===== config.mk =====
export PLATFORM = asap7
export DESIGN_NAME = debug_dump_sequencer_flat
export DESIGN_NICKNAME = d
export VERILOG_FILES = /design/src/rtl/debug_dump_if.sv /design/src/rtl/debug_dump_sequencer.sv /design/src/flat_wrapper.sv
export SDC_FILE = /design/constraint.sdc
export NUM_CORES = 1
export LEC_CHECK = 0
export ABC_AREA = 1
export BUFFER_PORTS_ARGS = -buffer_cell BUFx2_ASAP7_75t_R
export CAP_MARGIN = 0
export CELL_PAD_IN_SITES_DETAIL_PLACEMENT = 0
export CELL_PAD_IN_SITES_GLOBAL_PLACEMENT = 1
export CORE_MARGIN = 3
export CORE_UTILIZATION = 28
export CORNER = BC
export DETAILED_ROUTE_END_ITERATION = 16
export PLACE_DENSITY = 0.55
export REMOVE_ABC_BUFFERS = 1
export SLEW_MARGIN = 15
export SYNTH_ARGS = -nofsm -noshare
export SYNTH_HDL_FRONTEND = slang
export SYNTH_SLANG_ARGS = --single-unit

===== constraint.sdc =====
# times in ps, capacitances in fF
create_clock -name clock_i -period 520 [get_ports clock_i]
set_input_delay 52 -clock clock_i [delete_from_list [all_inputs] [get_ports clock_i]]
set_output_delay 52 -clock clock_i [all_outputs]
set_load 2 [all_outputs]

===== src/rtl/debug_dump_if.sv =====
// debug_dump_if: control, UART byte and debug read-port signals between the dump sequencer and its environment
interface debug_dump_if #(
    parameter int NB_DATA = 32,
    parameter int N_BITS  = 8,
    parameter int NB_REG  = 5,
    parameter int NB_ADDR = 7,
    parameter int NB_PC   = 7
);
    logic               start_i;
    logic               abort_i;
    logic               tx_idle_i;
    logic               tx_start_o;
    logic [N_BITS-1:0]  tx_data_o;
    logic               sel_reg_debug_o;
    logic [NB_REG-1:0]  addr_reg_o;
    logic [NB_DATA-1:0] data_reg_i;
    logic               sel_mem_debug_o;
    logic [NB_ADDR-1:0] addr_mem_o;
    logic [NB_DATA-1:0] data_mem_i;
    logic [NB_PC-1:0]   pc_i;
    logic               busy_o;
    logic               done_o;

    modport master (
        input  start_i, abort_i, tx_idle_i, data_reg_i, data_mem_i, pc_i,
        output tx_start_o, tx_data_o, sel_reg_debug_o, addr_reg_o,
               sel_mem_debug_o, addr_mem_o, busy_o, done_o
    );

    modport slave (
        output start_i, abort_i, tx_idle_i, data_reg_i, data_mem_i, pc_i,
        input  tx_start_o, tx_data_o, sel_reg_debug_o, addr_reg_o,
               sel_mem_debug_o, addr_mem_o, busy_o, done_o
    );
endinterface


===== src/rtl/debug_dump_sequencer.sv =====
// debug_dump_sequencer: dumps register file, data memory and PC over the tx_uart byte interface, LSB byte first
module debug_dump_sequencer #(
    parameter int NB_DATA       = 32,
    parameter int N_BITS        = 8,
    parameter int N_BYTES       = 4,
    parameter int NB_REG        = 5,
    parameter int N_REGISTER    = 32,
    parameter int NB_ADDR       = 7,
    parameter int N_MEMORY_DATA = 128,
    parameter int NB_PC         = 7
) (
    input logic         clock_i,
    input logic         reset_i,
    debug_dump_if.master bus
);
    localparam int NB_IDX = N_BYTES > 1 ? $clog2(N_BYTES) : 1;

    typedef enum logic [2:0] {IDLE, ADDR, CAPTURE, SEND, WAIT_BUSY, WAIT_IDLE, NEXT, FINISH} state_t;
    typedef enum logic [1:0] {SEC_REG, SEC_MEM, SEC_PC} section_t;

    state_t             state;
    section_t           section;
    logic [NB_DATA-1:0] word;
    logic [NB_IDX-1:0]  byte_idx;
    logic [NB_REG-1:0]  addr_reg;
    logic [NB_ADDR-1:0] addr_mem;
    logic [N_BITS-1:0]  tx_data;
    logic               tx_start, sel_reg, sel_mem, busy, done;
    logic               last_byte;

    // the PC section is a single zero-extended byte
    assign last_byte = section == SEC_PC || byte_idx == NB_IDX'(N_BYTES - 1);

    always_ff @(posedge clock_i or posedge reset_i) begin
        if (reset_i) begin
            state    <= IDLE;
            section  <= SEC_REG;
            word     <= '0;
            byte_idx <= '0;
            addr_reg <= '0;
            addr_mem <= '0;
            tx_data  <= '0;
            tx_start <= 1'b0;
            sel_reg  <= 1'b0;
            sel_mem  <= 1'b0;
            busy     <= 1'b0;
            done     <= 1'b0;
        end else if (bus.abort_i) begin
            state    <= IDLE;
            section  <= SEC_REG;
            byte_idx <= '0;
            addr_reg <= '0;
            addr_mem <= '0;
            tx_start <= 1'b0;
            sel_reg  <= 1'b0;
            sel_mem  <= 1'b0;
            busy     <= 1'b0;
            done     <= 1'b0;
        end else begin
            tx_start <= 1'b0;
            done     <= 1'b0;
            case (state)
                IDLE: if (bus.start_i) begin
                    state    <= ADDR;
                    section  <= SEC_REG;
                    addr_reg <= '0;
                    addr_mem <= '0;
                    busy     <= 1'b1;
                    sel_reg  <= 1'b1;
                    sel_mem  <= 1'b0;
                end
                ADDR: state <= CAPTURE;
                CAPTURE: begin
                    word     <= section == SEC_REG ? bus.data_reg_i :
                                section == SEC_MEM ? bus.data_mem_i :
                                {{(NB_DATA - NB_PC){1'b0}}, bus.pc_i};
                    byte_idx <= '0;
                    state    <= SEND;
                end
                SEND: if (bus.tx_idle_i) begin
                    tx_start <= 1'b1;
                    tx_data  <= word[N_BITS*byte_idx +: N_BITS];
                    state    <= WAIT_BUSY;
                end
                WAIT_BUSY: if (!bus.tx_idle_i) state <= WAIT_IDLE;
                WAIT_IDLE: if (bus.tx_idle_i) begin
                    state    <= last_byte ? NEXT : SEND;
                    byte_idx <= last_byte ? byte_idx : byte_idx + NB_IDX'(1);
                end
                NEXT: begin
                    state <= section == SEC_PC ? FINISH : ADDR;
                    if (section == SEC_REG && addr_reg != NB_REG'(N_REGISTER - 1)) begin
                        addr_reg <= addr_reg + NB_REG'(1);
                    end else if (section == SEC_REG) begin
                        section  <= SEC_MEM;
                        addr_reg <= '0;
                        sel_reg  <= 1'b0;
                        sel_mem  <= 1'b1;
                    end else if (section == SEC_MEM && addr_mem != NB_ADDR'(N_MEMORY_DATA - 1)) begin
                        addr_mem <= addr_mem + NB_ADDR'(1);
                    end else if (section == SEC_MEM) begin
                        section  <= SEC_PC;
                        addr_mem <= '0;
                        sel_mem  <= 1'b0;
                    end
                end
                FINISH: begin
                    state    <= IDLE;
                    section  <= SEC_REG;
                    addr_reg <= '0;
                    addr_mem <= '0;
                    sel_reg  <= 1'b0;
                    sel_mem  <= 1'b0;
                    busy     <= 1'b0;
                    done     <= 1'b1;
                end
                default: state <= IDLE;
            endcase
        end
    end

    assign bus.tx_start_o      = tx_start;
    assign bus.tx_data_o       = tx_data;
    assign bus.sel_reg_debug_o = sel_reg;
    assign bus.addr_reg_o      = addr_reg;
    assign bus.sel_mem_debug_o = sel_mem;
    assign bus.addr_mem_o      = addr_mem;
    assign bus.busy_o          = busy;
    assign bus.done_o          = done;
endmodule

===== src/flat_wrapper.sv =====
// flat-port wrapper written by rule: the top's interface ports become plain ports
module debug_dump_sequencer_flat 
#(
    parameter int NB_DATA       = 32,
    parameter int N_BITS        = 8,
    parameter int N_BYTES       = 4,
    parameter int NB_REG        = 5,
    parameter int N_REGISTER    = 32,
    parameter int NB_ADDR       = 7,
    parameter int N_MEMORY_DATA = 128,
    parameter int NB_PC         = 7
)
  (clock_i, reset_i, bus_start_i, bus_abort_i, bus_tx_idle_i, bus_data_reg_i, bus_data_mem_i, bus_pc_i, bus_tx_start_o, bus_tx_data_o, bus_sel_reg_debug_o, bus_addr_reg_o, bus_sel_mem_debug_o, bus_addr_mem_o, bus_busy_o, bus_done_o);
  debug_dump_if #(.NB_DATA(NB_DATA), .N_BITS(N_BITS), .NB_REG(NB_REG), .NB_ADDR(NB_ADDR), .NB_PC(NB_PC)) bus_i ();
  input logic clock_i;
  input logic reset_i;
  input wire logic [$bits(bus_i.start_i)-1:0] bus_start_i;
  input wire logic [$bits(bus_i.abort_i)-1:0] bus_abort_i;
  input wire logic [$bits(bus_i.tx_idle_i)-1:0] bus_tx_idle_i;
  input wire logic [$bits(bus_i.data_reg_i)-1:0] bus_data_reg_i;
  input wire logic [$bits(bus_i.data_mem_i)-1:0] bus_data_mem_i;
  input wire logic [$bits(bus_i.pc_i)-1:0] bus_pc_i;
  output wire logic [$bits(bus_i.tx_start_o)-1:0] bus_tx_start_o;
  output wire logic [$bits(bus_i.tx_data_o)-1:0] bus_tx_data_o;
  output wire logic [$bits(bus_i.sel_reg_debug_o)-1:0] bus_sel_reg_debug_o;
  output wire logic [$bits(bus_i.addr_reg_o)-1:0] bus_addr_reg_o;
  output wire logic [$bits(bus_i.sel_mem_debug_o)-1:0] bus_sel_mem_debug_o;
  output wire logic [$bits(bus_i.addr_mem_o)-1:0] bus_addr_mem_o;
  output wire logic [$bits(bus_i.busy_o)-1:0] bus_busy_o;
  output wire logic [$bits(bus_i.done_o)-1:0] bus_done_o;
  assign bus_i.start_i = bus_start_i;
  assign bus_i.abort_i = bus_abort_i;
  assign bus_i.tx_idle_i = bus_tx_idle_i;
  assign bus_i.data_reg_i = bus_data_reg_i;
  assign bus_i.data_mem_i = bus_data_mem_i;
  assign bus_i.pc_i = bus_pc_i;
  assign bus_tx_start_o = bus_i.tx_start_o;
  assign bus_tx_data_o = bus_i.tx_data_o;
  assign bus_sel_reg_debug_o = bus_i.sel_reg_debug_o;
  assign bus_addr_reg_o = bus_i.addr_reg_o;
  assign bus_sel_mem_debug_o = bus_i.sel_mem_debug_o;
  assign bus_addr_mem_o = bus_i.addr_mem_o;
  assign bus_busy_o = bus_i.busy_o;
  assign bus_done_o = bus_i.done_o;
  debug_dump_sequencer #(.NB_DATA(NB_DATA), .N_BITS(N_BITS), .N_BYTES(N_BYTES), .NB_REG(NB_REG), .N_REGISTER(N_REGISTER), .NB_ADDR(NB_ADDR), .N_MEMORY_DATA(N_MEMORY_DATA), .NB_PC(NB_PC)) u_core (.clock_i(clock_i), .reset_i(reset_i), .bus(bus_i));
endmodule

==> impl_metrics.ini, run 1 <==
[floorplan]
dieHeight_um = 20.33
dieArea_um2 = 413.5
die_w_um = 20.33
start_util_pct = 28.64
rows = 52
coreArea_um2 = 200.9
io_pins = 101

[drt]
drc_errors = 0
drt.antenna.violating_nets = 0
wl_mm = 1.530
drt_iter0_drc = 58
wire_per_inst_um = 2.284
firstDrtPassIters = 3
viasPerCell = 6.267
dr_total_vias = 4199

[cells_and_area]
multi_input_area_um2 = 29.23
fillers = 1062
diodes = 0
fin_util_pct = 34.85
nets = 638
synthToLayoutAreaGrowth_pct = 21.72
regArea_um2 = 23.88
drive_above_1_share_pct = 31.27

[sta]
setup_viol = 0
worst_pin_slew_ps = 256.0
min_period_ps = 285.7
fin_crit_sh_pct = 54.95
max_freq_mhz = 3500
rsz0062_at_grt = no
relSlewSlack_pct = 19.99
hold_viol_final = 0
setup_slack_ps = 234.3
finClkSkew_ps = 2.552
drv_slew = 0
fin_tns_setup_ps = 0

[global_routing]
grt-ovfl-total = 0
grt_pass1_vias = 3919
grt_pass1_wl_mm = 2.262
grt_usage_pct = 4.415
grt_max_degree = 65

[pwr]
ir_worst_vdd_v = 0.001958
p_per_area_mw_per_mm2 = 11570
p_leak_nw = 32.87

[logic_synthesis]
ys.flop_type = DFFASRHQNx1
ys_warn_count = 1
netlist_instances = 409
syn_area_um2 = 57.53
async_flop_share_pct = 100.0
yosys.area_share.adder_pct = 0
synth_xor_area_share_pct = 1.115
synth_compound_gate_area_share_pct = 28.74
synth-simple-area-share_pct = 20.96
ys_seq_area_share_pct = 41.51
synth_comb_area_leader = compound AO/OA/AOI/OAI gates
synth.distinct_cells = 31
avgSynthCellArea_um2 = 0.1407
ys_ff_latch = 63

[worst_setup_path]
cp_max_fo = 64
rr_worst_depth = 5
required_ps = 553
worstPathArrival_ps = 318
worstSetupStartpointType = register
crit_path_end_kind = register
crit_type = reg -> reg

[cts]
cts_setup_buffers = 0
insertion_delay_ps = 46
path_clk_slew_ps = 16
cts_tree = done
cts_root_buffer = BUFx4
cts_sinks = 63
cts_resized = 0
ctsHoldBuffers = 0
htree_levels = 3
cts_buffer_depth = 2
numCtsBuffers = 9

[job]
maxCapViolCount = 0

[placement]
pre_cts_slack_ps = 255.2
post-dp-hpwl_mm = 1.138
portBuffers = 100
gp_congestion = 0.5268

[outcome]
status = finished clean

[min_path]
whs_path_depth = 3
min_path_type = in -> reg
-- layout by cell type (no fill, tap or decap), drive strengths merged --
| cell | count |
|---|---|
| AND2 | 8 |
| AND3 | 5 |
| AO21 | 51 |
| AO22 | 32 |
| AO221 | 3 |
| AOI21 | 5 |
| BUF | 111 |
| DFFASRHQN | 63 |
| INV | 49 |
| NAND2 | 62 |
| NAND3 | 8 |
| NOR2 | 27 |
| NOR3 | 3 |
| OA21 | 34 |
| OAI21 | 29 |
| OR2 | 2 |
| OR3 | 2 |
| OR4 | 3 |
| OR5 | 2 |
| TIEHI | 63 |
| XNOR2 | 1 |
| XOR2 | 3 |
-- state kept, by name, summed over array words and instances, names as in the netlist --
name and cells:
u_core.byte_idx 2, u_core.word 32, u_core.bus.tx_start_o 1, u_core.bus.sel_reg_debug_o 1
u_core.bus.done_o 1, u_core.bus.addr_reg_o 5, u_core.bus.tx_data_o 8, u_core.state 3
u_core.section 2, u_core.bus.busy_o 1, u_core.bus.addr_mem_o 7
-- area by class of cell --
type	count	area share [%]
multi-input combinational	280	41.74
sequential	63	34.10
timing repair buffer	100	10.41
tap	104	4.331
tie	63	3.935
inverter	45	3.081
clock buffer	11	1.895
clock inverter	4	0.4997
-- kinds of logic after synthesis --
group / Yosys count
buffers and inverters: 65
AO/OA/AOI/OAI: 154
AND/OR/NAND/NOR: 122
XOR/XNOR: 4
other: 1
flip-flops: 63
-- worst max-delay path, stage by stage, from the launching register on --
cell	delay, ps
DFFASRHQNx1	73
INVx5	18
OR3x1	19
INVx2	9
NAND2x2	63
OA21x2	40
-- power by group --
| part | total, mW | internal, mW | switching (mW) |
|---|---|---|---|
| clock network | 0.139 | 0.0675 | 0.0711 |
| logic | 0.355 | 0.178 | 0.178 |
| registers | 0.316 | 0.258 | 0.0582 |
-- per-stage QoR --
step	total power, mW	hold slack (ps)	instance area [µm²]	instances
2_1_floorplan	0.6014	36.89	58.01	451
3_3_place_gp	0.6788	37.82	68.35	655
3_5_place_dp	0.6804	38.43	68.35	655
4_1_cts	0.8206	28.06	70.03	670
5_1_grt	0.8476	26.72	70.03	670
6_report	0.8104	30.41	70.03	670
-- worst paths after layout --
| check | slack, ps | from | endpoint |
|---|---|---|---|
| worst max-delay path | 234 | u_core.state[0]$_DFFE_PP0P_ | u_core.word[29]$_DFFE_PP0P_ |
| worst min register to register | 38 | u_core.bus.tx_data_o[1]$_DFFE_PP0P_ | u_core.bus.tx_data_o[1]$_DFFE_PP0P_ |
| worst max register to register | 234 | u_core.state[0]$_DFFE_PP0P_ | u_core.word[29]$_DFFE_PP0P_ |
| max in group asynchronous | 421 | reset_i | u_core.word[26]$_DFFE_PP0P_ |
| worst min-delay path | 30 | bus_data_mem_i[22] | u_core.word[22]$_DFFE_PP0P_ |
| min in group asynchronous | 45 | reset_i | u_core.bus.addr_reg_o[0]$_DFFE_PP0P_ |
-- Yosys cell counts (all sizes together), types with 2 or more instances --
| master | instances | area, µm² |
|---|---|---|
| AO221 | 3 | 0.4374 |
| OR3 | 2 | 0.1750 |
| OA21 | 34 | 3.470 |
| AO21 | 51 | 4.461 |
| NOR2 | 27 | 2.537 |
| NAND2 | 62 | 5.599 |
| NOR3 | 3 | 0.4811 |
| AND3 | 5 | 0.4374 |
| INV | 45 | 2.143 |
| OAI21 | 29 | 3.383 |
| OR2 | 2 | 0.1750 |
| DFFASRHQN | 63 | 23.88 |
| XOR2 | 3 | 0.4811 |
| AND2 | 8 | 0.6998 |
| NAND3 | 8 | 1.414 |
| OR4 | 3 | 0.3062 |
| AO22 | 32 | 4.199 |
| AOI21 | 5 | 0.5832 |
| OR5 | 2 | 0.2333 |
| BUF | 20 | 2.231 |
-- routing by layer --
layer / wire length (µm) / share of wire (%) / GRT usage [%]
M2: 614 / 40 / 9.739
M3: 609 / 40 / 7.113
M4: 180 / 12 / 2.630
M5: 125 / 8.2 / 2.519
M6: 0 / 0 / 0
M7: 0 / 0 / 0
Power figures use the tool's default switching activity.
==> run 2, diff against run 1 <==
==> constraint.sdc (replaced) <==
# times in ps, capacitances in fF
create_clock -name clock_i -period 300 [get_ports clock_i]
set_input_delay 30 -clock clock_i [delete_from_list [all_inputs] [get_ports clock_i]]
set_output_delay 30 -clock clock_i [all_outputs]
set_load 2 [all_outputs]
==> impl_metrics.ini, run 2 (synthesis results as in run 1) <==
[outcome]
status = finished clean

[cts]
cts_root_buffer = BUFx4
cts_buffer_depth = 2
numCtsBuffers = 9
cts_sinks = 63
cts_tree = done
cts_setup_buffers = 0
insertion_delay_ps = 47
htree_levels = 3
path_clk_slew_ps = 18

[pwr]
p_comb_share_pct = 44.0
p_leak_nw = 33.94
swShare_pct = 38.46
clkPwrFrac_pct = 17.1
p_switching_uw = 539.5
p_int_uw = 863.2
seq_power_share_pct = 38.9
p_per_area_mw_per_mm2 = 19820
ir_worst_vdd_v = 0.003404

[cells_and_area]
largest-register = u_core.word
diodes = 0
nets = 645
largest_reg_flops = 32
fillers = 1035
synthToLayoutAreaGrowth_pct = 23.04
fin_util_pct = 35.23
drive_above_1_share_pct = 32.23
regArea_um2 = 23.88
final_common_cell = BUFx2
multi_input_area_um2 = 29.23
layout.cells.non_filler = 678
final_cell_mix = 101 x BUFx2, 63 x DFFASRHQNx1, 63 x TIEHIx1

[drt]
drt_iter0_drc = 80
viasPerCell = 6.242
wl_m3_um = 585
wl_mm = 1.533
wire_per_inst_um = 2.261
firstDrtPassIters = 4
wl_m4_um = 182
drc_errors = 0
dr_total_vias = 4232
wl_m2_um = 635
drt.antenna.violating_nets = 0

[floorplan]
dieArea_um2 = 413.5
dieHeight_um = 20.33
coreArea_um2 = 200.9
die_w_um = 20.33
rows = 52
io_pins = 101
start_util_pct = 28.64

[placement]
pre_cts_slack_ps = 75.34
portBuffers = 100
place_inst = 661
post-dp-hpwl_mm = 1.185
gp_congestion = 0.5268

[worst_setup_path]
crit_path_end_kind = register
cp_max_fo = 16
worstPathArrival_ps = 264
required_ps = 334
crit_type = reg -> reg
worstSetupStartpointType = register

[sta]
worst_pin_slew_ps = 109.7
relSlewSlack_pct = 65.72
finClkSkew_ps = 2.624
drv_slew = 0
fin_crit_sh_pct = 76.78
setup_slack_ps = 69.67
rsz0062_at_grt = no
setup_viol = 0
min_period_ps = 230.3
hold_viol_final = 0
max_freq_mhz = 4342
fin_tns_setup_ps = 0

[job]
maxCapViolCount = 0

[global_routing]
grt_pass1_vias = 3891
grt_usage_pct = 4.448
grt_max_degree = 64
grt_pass1_wl_mm = 2.258
grt-ovfl-total = 0

[min_path]
min_path_type = in -> reg
==> run 2: area by class of cell <==
class                      count  share of cell area [%]
sequential                    63                   33.74
clock inverter                 6                  0.7209
tie                           63                   3.893
tap                          104                   4.284
multi-input combinational    280                   41.30
clock buffer                  10                   1.627
timing repair buffer         107                   11.39
inverter                      45                   3.048
==> run 2: routing by layer <==
metal / vias to the layer above / global-route usage [%] / part of all wire [%]
M1: 1642 / - / -
M2: 2307 / 10.11 / 41
M3: 211 / 6.869 / 38
M4: 68 / 2.621 / 12
M5: 2 / 2.634 / 8.4
M6: 2 / 0 / 0
M7: - / 0 / 0
==> run 2: path summary, 6_finish.rpt <==
path	start	endpoint	slack, ps	cells past startpoint
max in group asynchronous	reset_i	u_core.bus.tx_data_o[1]$_DFFE_PP0P_	250	4
max reg2reg	u_core.state[0]$_DFFE_PP0P_	u_core.word[17]$_DFFE_PP0P_	70	7
min	bus_data_mem_i[24]	u_core.word[24]$_DFFE_PP0P_	7	3
max	u_core.state[0]$_DFFE_PP0P_	u_core.word[17]$_DFFE_PP0P_	70	7
min reg2reg	u_core.bus.tx_data_o[3]$_DFFE_PP0P_	u_core.bus.tx_data_o[3]$_DFFE_PP0P_	38	1
min in group asynchronous	reset_i	u_core.bus.addr_reg_o[1]$_DFFE_PP0P_	12	4
==> run 2: metrics by stage <==
stage	total power, mW	area (µm²)	hold WS, ps
after CTS	1.417	70.71	5.172
after global routing	1.465	70.79	3.418
after floorplan	1.042	58.01	35.70
after global placement	1.176	69.05	38.08
after detailed placement	1.177	69.05	38.34
final	1.403	70.79	7.338
==> run 2: worst max-delay path, cell delays in order (launching register included) <==
cell and delay (ps):
DFFASRHQNx1 74, INVx5 16, OR3x1 29, INVx2 10, NAND2x2 19, BUFx3 32
NAND2x1 12, OA21x2 17
==> run 2: timing repair <==
item,CTS,global route
hold endpoints to repair,0,9
resized for setup,0,0
hold buffers,0,1
==> run 2: power by group through the flow <==
| stage | combinational (mW) | clock [mW] | sequential [mW] |
|---|---|---|---|
| 2_1_floorplan | 0.499 | 0 | 0.544 |
| 3_3_place_gp | 0.620 | 0 | 0.556 |
| 3_5_place_dp | 0.622 | 0 | 0.555 |
| 4_1_cts | 0.625 | 0.244 | 0.547 |
| 5_1_grt | 0.655 | 0.256 | 0.554 |
| 6_report | 0.617 | 0.240 | 0.546 |
==> run 3, diff against run 2 <==
==> constraint.sdc (replaced) <==
# times in ps, capacitances in fF
create_clock -name clock_i -period 240 [get_ports clock_i]
set_input_delay 24 -clock clock_i [delete_from_list [all_inputs] [get_ports clock_i]]
set_output_delay 24 -clock clock_i [all_outputs]
set_load 2 [all_outputs]
==> impl_metrics.ini, run 3 (synthesis results as in run 1) <==
[outcome]
status = finished clean

[drt]
drt.antenna.violating_nets = 0
firstDrtPassIters = 3
wl_mm = 1.548
viasPerCell = 6.242
dr_total_vias = 4338
wire_per_inst_um = 2.227
drc_errors = 0
drt_iter0_drc = 59

[pwr]
p_comb_share_pct = 45.4
p_per_area_mw_per_mm2 = 24690
swShare_pct = 37.88
seq_power_share_pct = 38.0
p_leak_nw = 35.07
p_int_mw = 1.107
clkPwrFrac_pct = 16.5
p_switching_uw = 674.6
ir_worst_vdd_v = 0.005300

[cts]
cts_sinks = 63
cts_setup_buffers = 0
cts_resized = 0
insertion_delay_ps = 47
cts_buffer_depth = 2
htree_levels = 3
ctsHoldBuffers = 3
cts_tree = done
cts_root_buffer = BUFx4
path_clk_slew_ps = 16
numCtsBuffers = 9

[worst_setup_path]
critPathCapture = u_core.section[1]$_DFFE_PP0P_
rrSetupSlack_ps = 35
crit_start = u_core.state[1]$_DFFE_PP0P_
rr_worst_depth = 7
crit_path_end_kind = register
crit_chain = NOR2x2 -> NOR2x1 -> AND2x2 -> NOR2x1 -> NAND2x1 -> NOR2x1 -> AOI21x1
cp_max_fo = 8
crit_type = reg -> reg
worstSetupStartpointType = register
r2r-end = u_core.section[1]$_DFFE_PP0P_
cp_num_cells = 7
required_ps = 272
timing.rr.start = u_core.state[1]$_DFFE_PP0P_
cpPeakStageDelay_ps = 67
cp_slowest_cell = DFFASRHQNx1
crit_family = simple AND/OR/NAND/NOR gates
worstPathArrival_ps = 237
path_buf_inv = 0
crit_path_frequent_cell = NOR2x1

[global_routing]
busiest_layer = M2
grt_pass1_vias = 4003
grt.m2_usage_pct = 9.650
m4_usage_pct = 2.884
grt-ovfl-total = 0
grt_util_m3_pct = 7.465
grt_max_degree = 43
grt_usage_pct = 4.441
grt_pass1_wl_mm = 2.278

[floorplan]
start_util_pct = 28.64
coreArea_um2 = 200.9
io_pins = 101
die_w_um = 20.33
dieHeight_um = 20.33
rows = 52
dieArea_um2 = 413.5

[cells_and_area]
final_cell_mix = 113 x BUFx2, 63 x DFFASRHQNx1, 63 x TIEHIx1
nets = 662
drive_above_1_share_pct = 34.18
synthToLayoutAreaGrowth_pct = 25.37
final_common_cell = BUFx2
layout.cells.non_filler = 695
largest-register = u_core.word
largest_reg_flops = 32
fillers = 1053
diodes = 0

[sta]
drv_slew = 0
finClkSkew_ps = 3.214
max_freq_mhz = 4882
setup_slack_ps = 35.17
min_period_ps = 204.8
rsz0062_at_grt = no
fin_tns_setup_ps = 0
fin_crit_sh_pct = 85.35
worst_pin_slew_ps = 98.02
setup_viol = 0
hold_viol_final = 0
relSlewSlack_pct = 69.37

[placement]
portBuffers = 100
place_inst = 667
gp_congestion = 0.5243
post-dp-hpwl_mm = 1.193
pre_cts_slack_ps = 38.86

[job]
maxCapViolCount = 0

[min_path]
min_path_type = in -> async
run 3: layer usage:
metal  vias to the layer above  routed length (µm)
M7                           -                   0
M6                           0                   0
M5                           0                 113
M4                          58                 172
M3                         186                 632
M2                        2418                 629
M1                        1676                   -
run 3: power by group through the flow:
stage,logic [mW],clock network (mW),registers [mW]
floorplan,0.623,0,0.680
global placement,0.809,0,0.688
detailed placement,0.813,0,0.688
CTS,0.817,0.301,0.679
global route,0.857,0.314,0.688
finish,0.809,0.294,0.678
run 3: area by class of cell:
class	count	area (µm²)	area share, %
inverter	45	2.158	2.992
tie	63	2.756	3.820
timing repair buffer	124	9.390	13.02
multi-input combinational	280	29.23	40.53
clock buffer	12	1.341	1.860
tap	104	3.033	4.205
sequential	63	23.88	33.11
clock inverter	4	0.3353	0.4649
run 3: worst min-delay path, delay by kind of cell:
family / cells / cell delay (ps)
buffers and inverters: 3 / 50
run 3: worst min path at each step:
| stage | start | end | cells after the start |
|---|---|---|---|
| 6_report | reset_i | u_core.bus.addr_reg_o[2]$_DFFE_PP0P_ | 3 |
| 5_1_grt | bus_data_mem_i[22] | u_core.word[22]$_DFFE_PP0P_ | 3 |
| 3_3_place_gp | u_core.bus.tx_data_o[3]$_DFFE_PP0P_ | u_core.bus.tx_data_o[3]$_DFFE_PP0P_ | 1 |
| 2_1_floorplan | bus_abort_i | u_core.state[0]$_DFFE_PP0P_ | 2 |
| 4_1_cts | bus_data_mem_i[19] | u_core.word[19]$_DFFE_PP0P_ | 3 |
| 3_5_place_dp | u_core.bus.tx_data_o[4]$_DFFE_PP0P_ | u_core.bus.tx_data_o[4]$_DFFE_PP0P_ | 1 |
run 3: per-stage QoR:
| step | total power, mW | utilization (%) | hold slack, ps | instance area, µm² |
|---|---|---|---|---|
| finish | 1.781 | 35.90 | 1.890 | 72.13 |
| global route | 1.859 | 35.90 | 0.1019 | 72.13 |
| CTS | 1.797 | 35.57 | 0.02715 | 71.47 |
| detailed placement | 1.500 | 34.63 | 38.43 | 69.58 |
| global placement | 1.497 | 34.63 | 37.93 | 69.58 |
| floorplan | 1.303 | - | 29.70 | 58.01 |
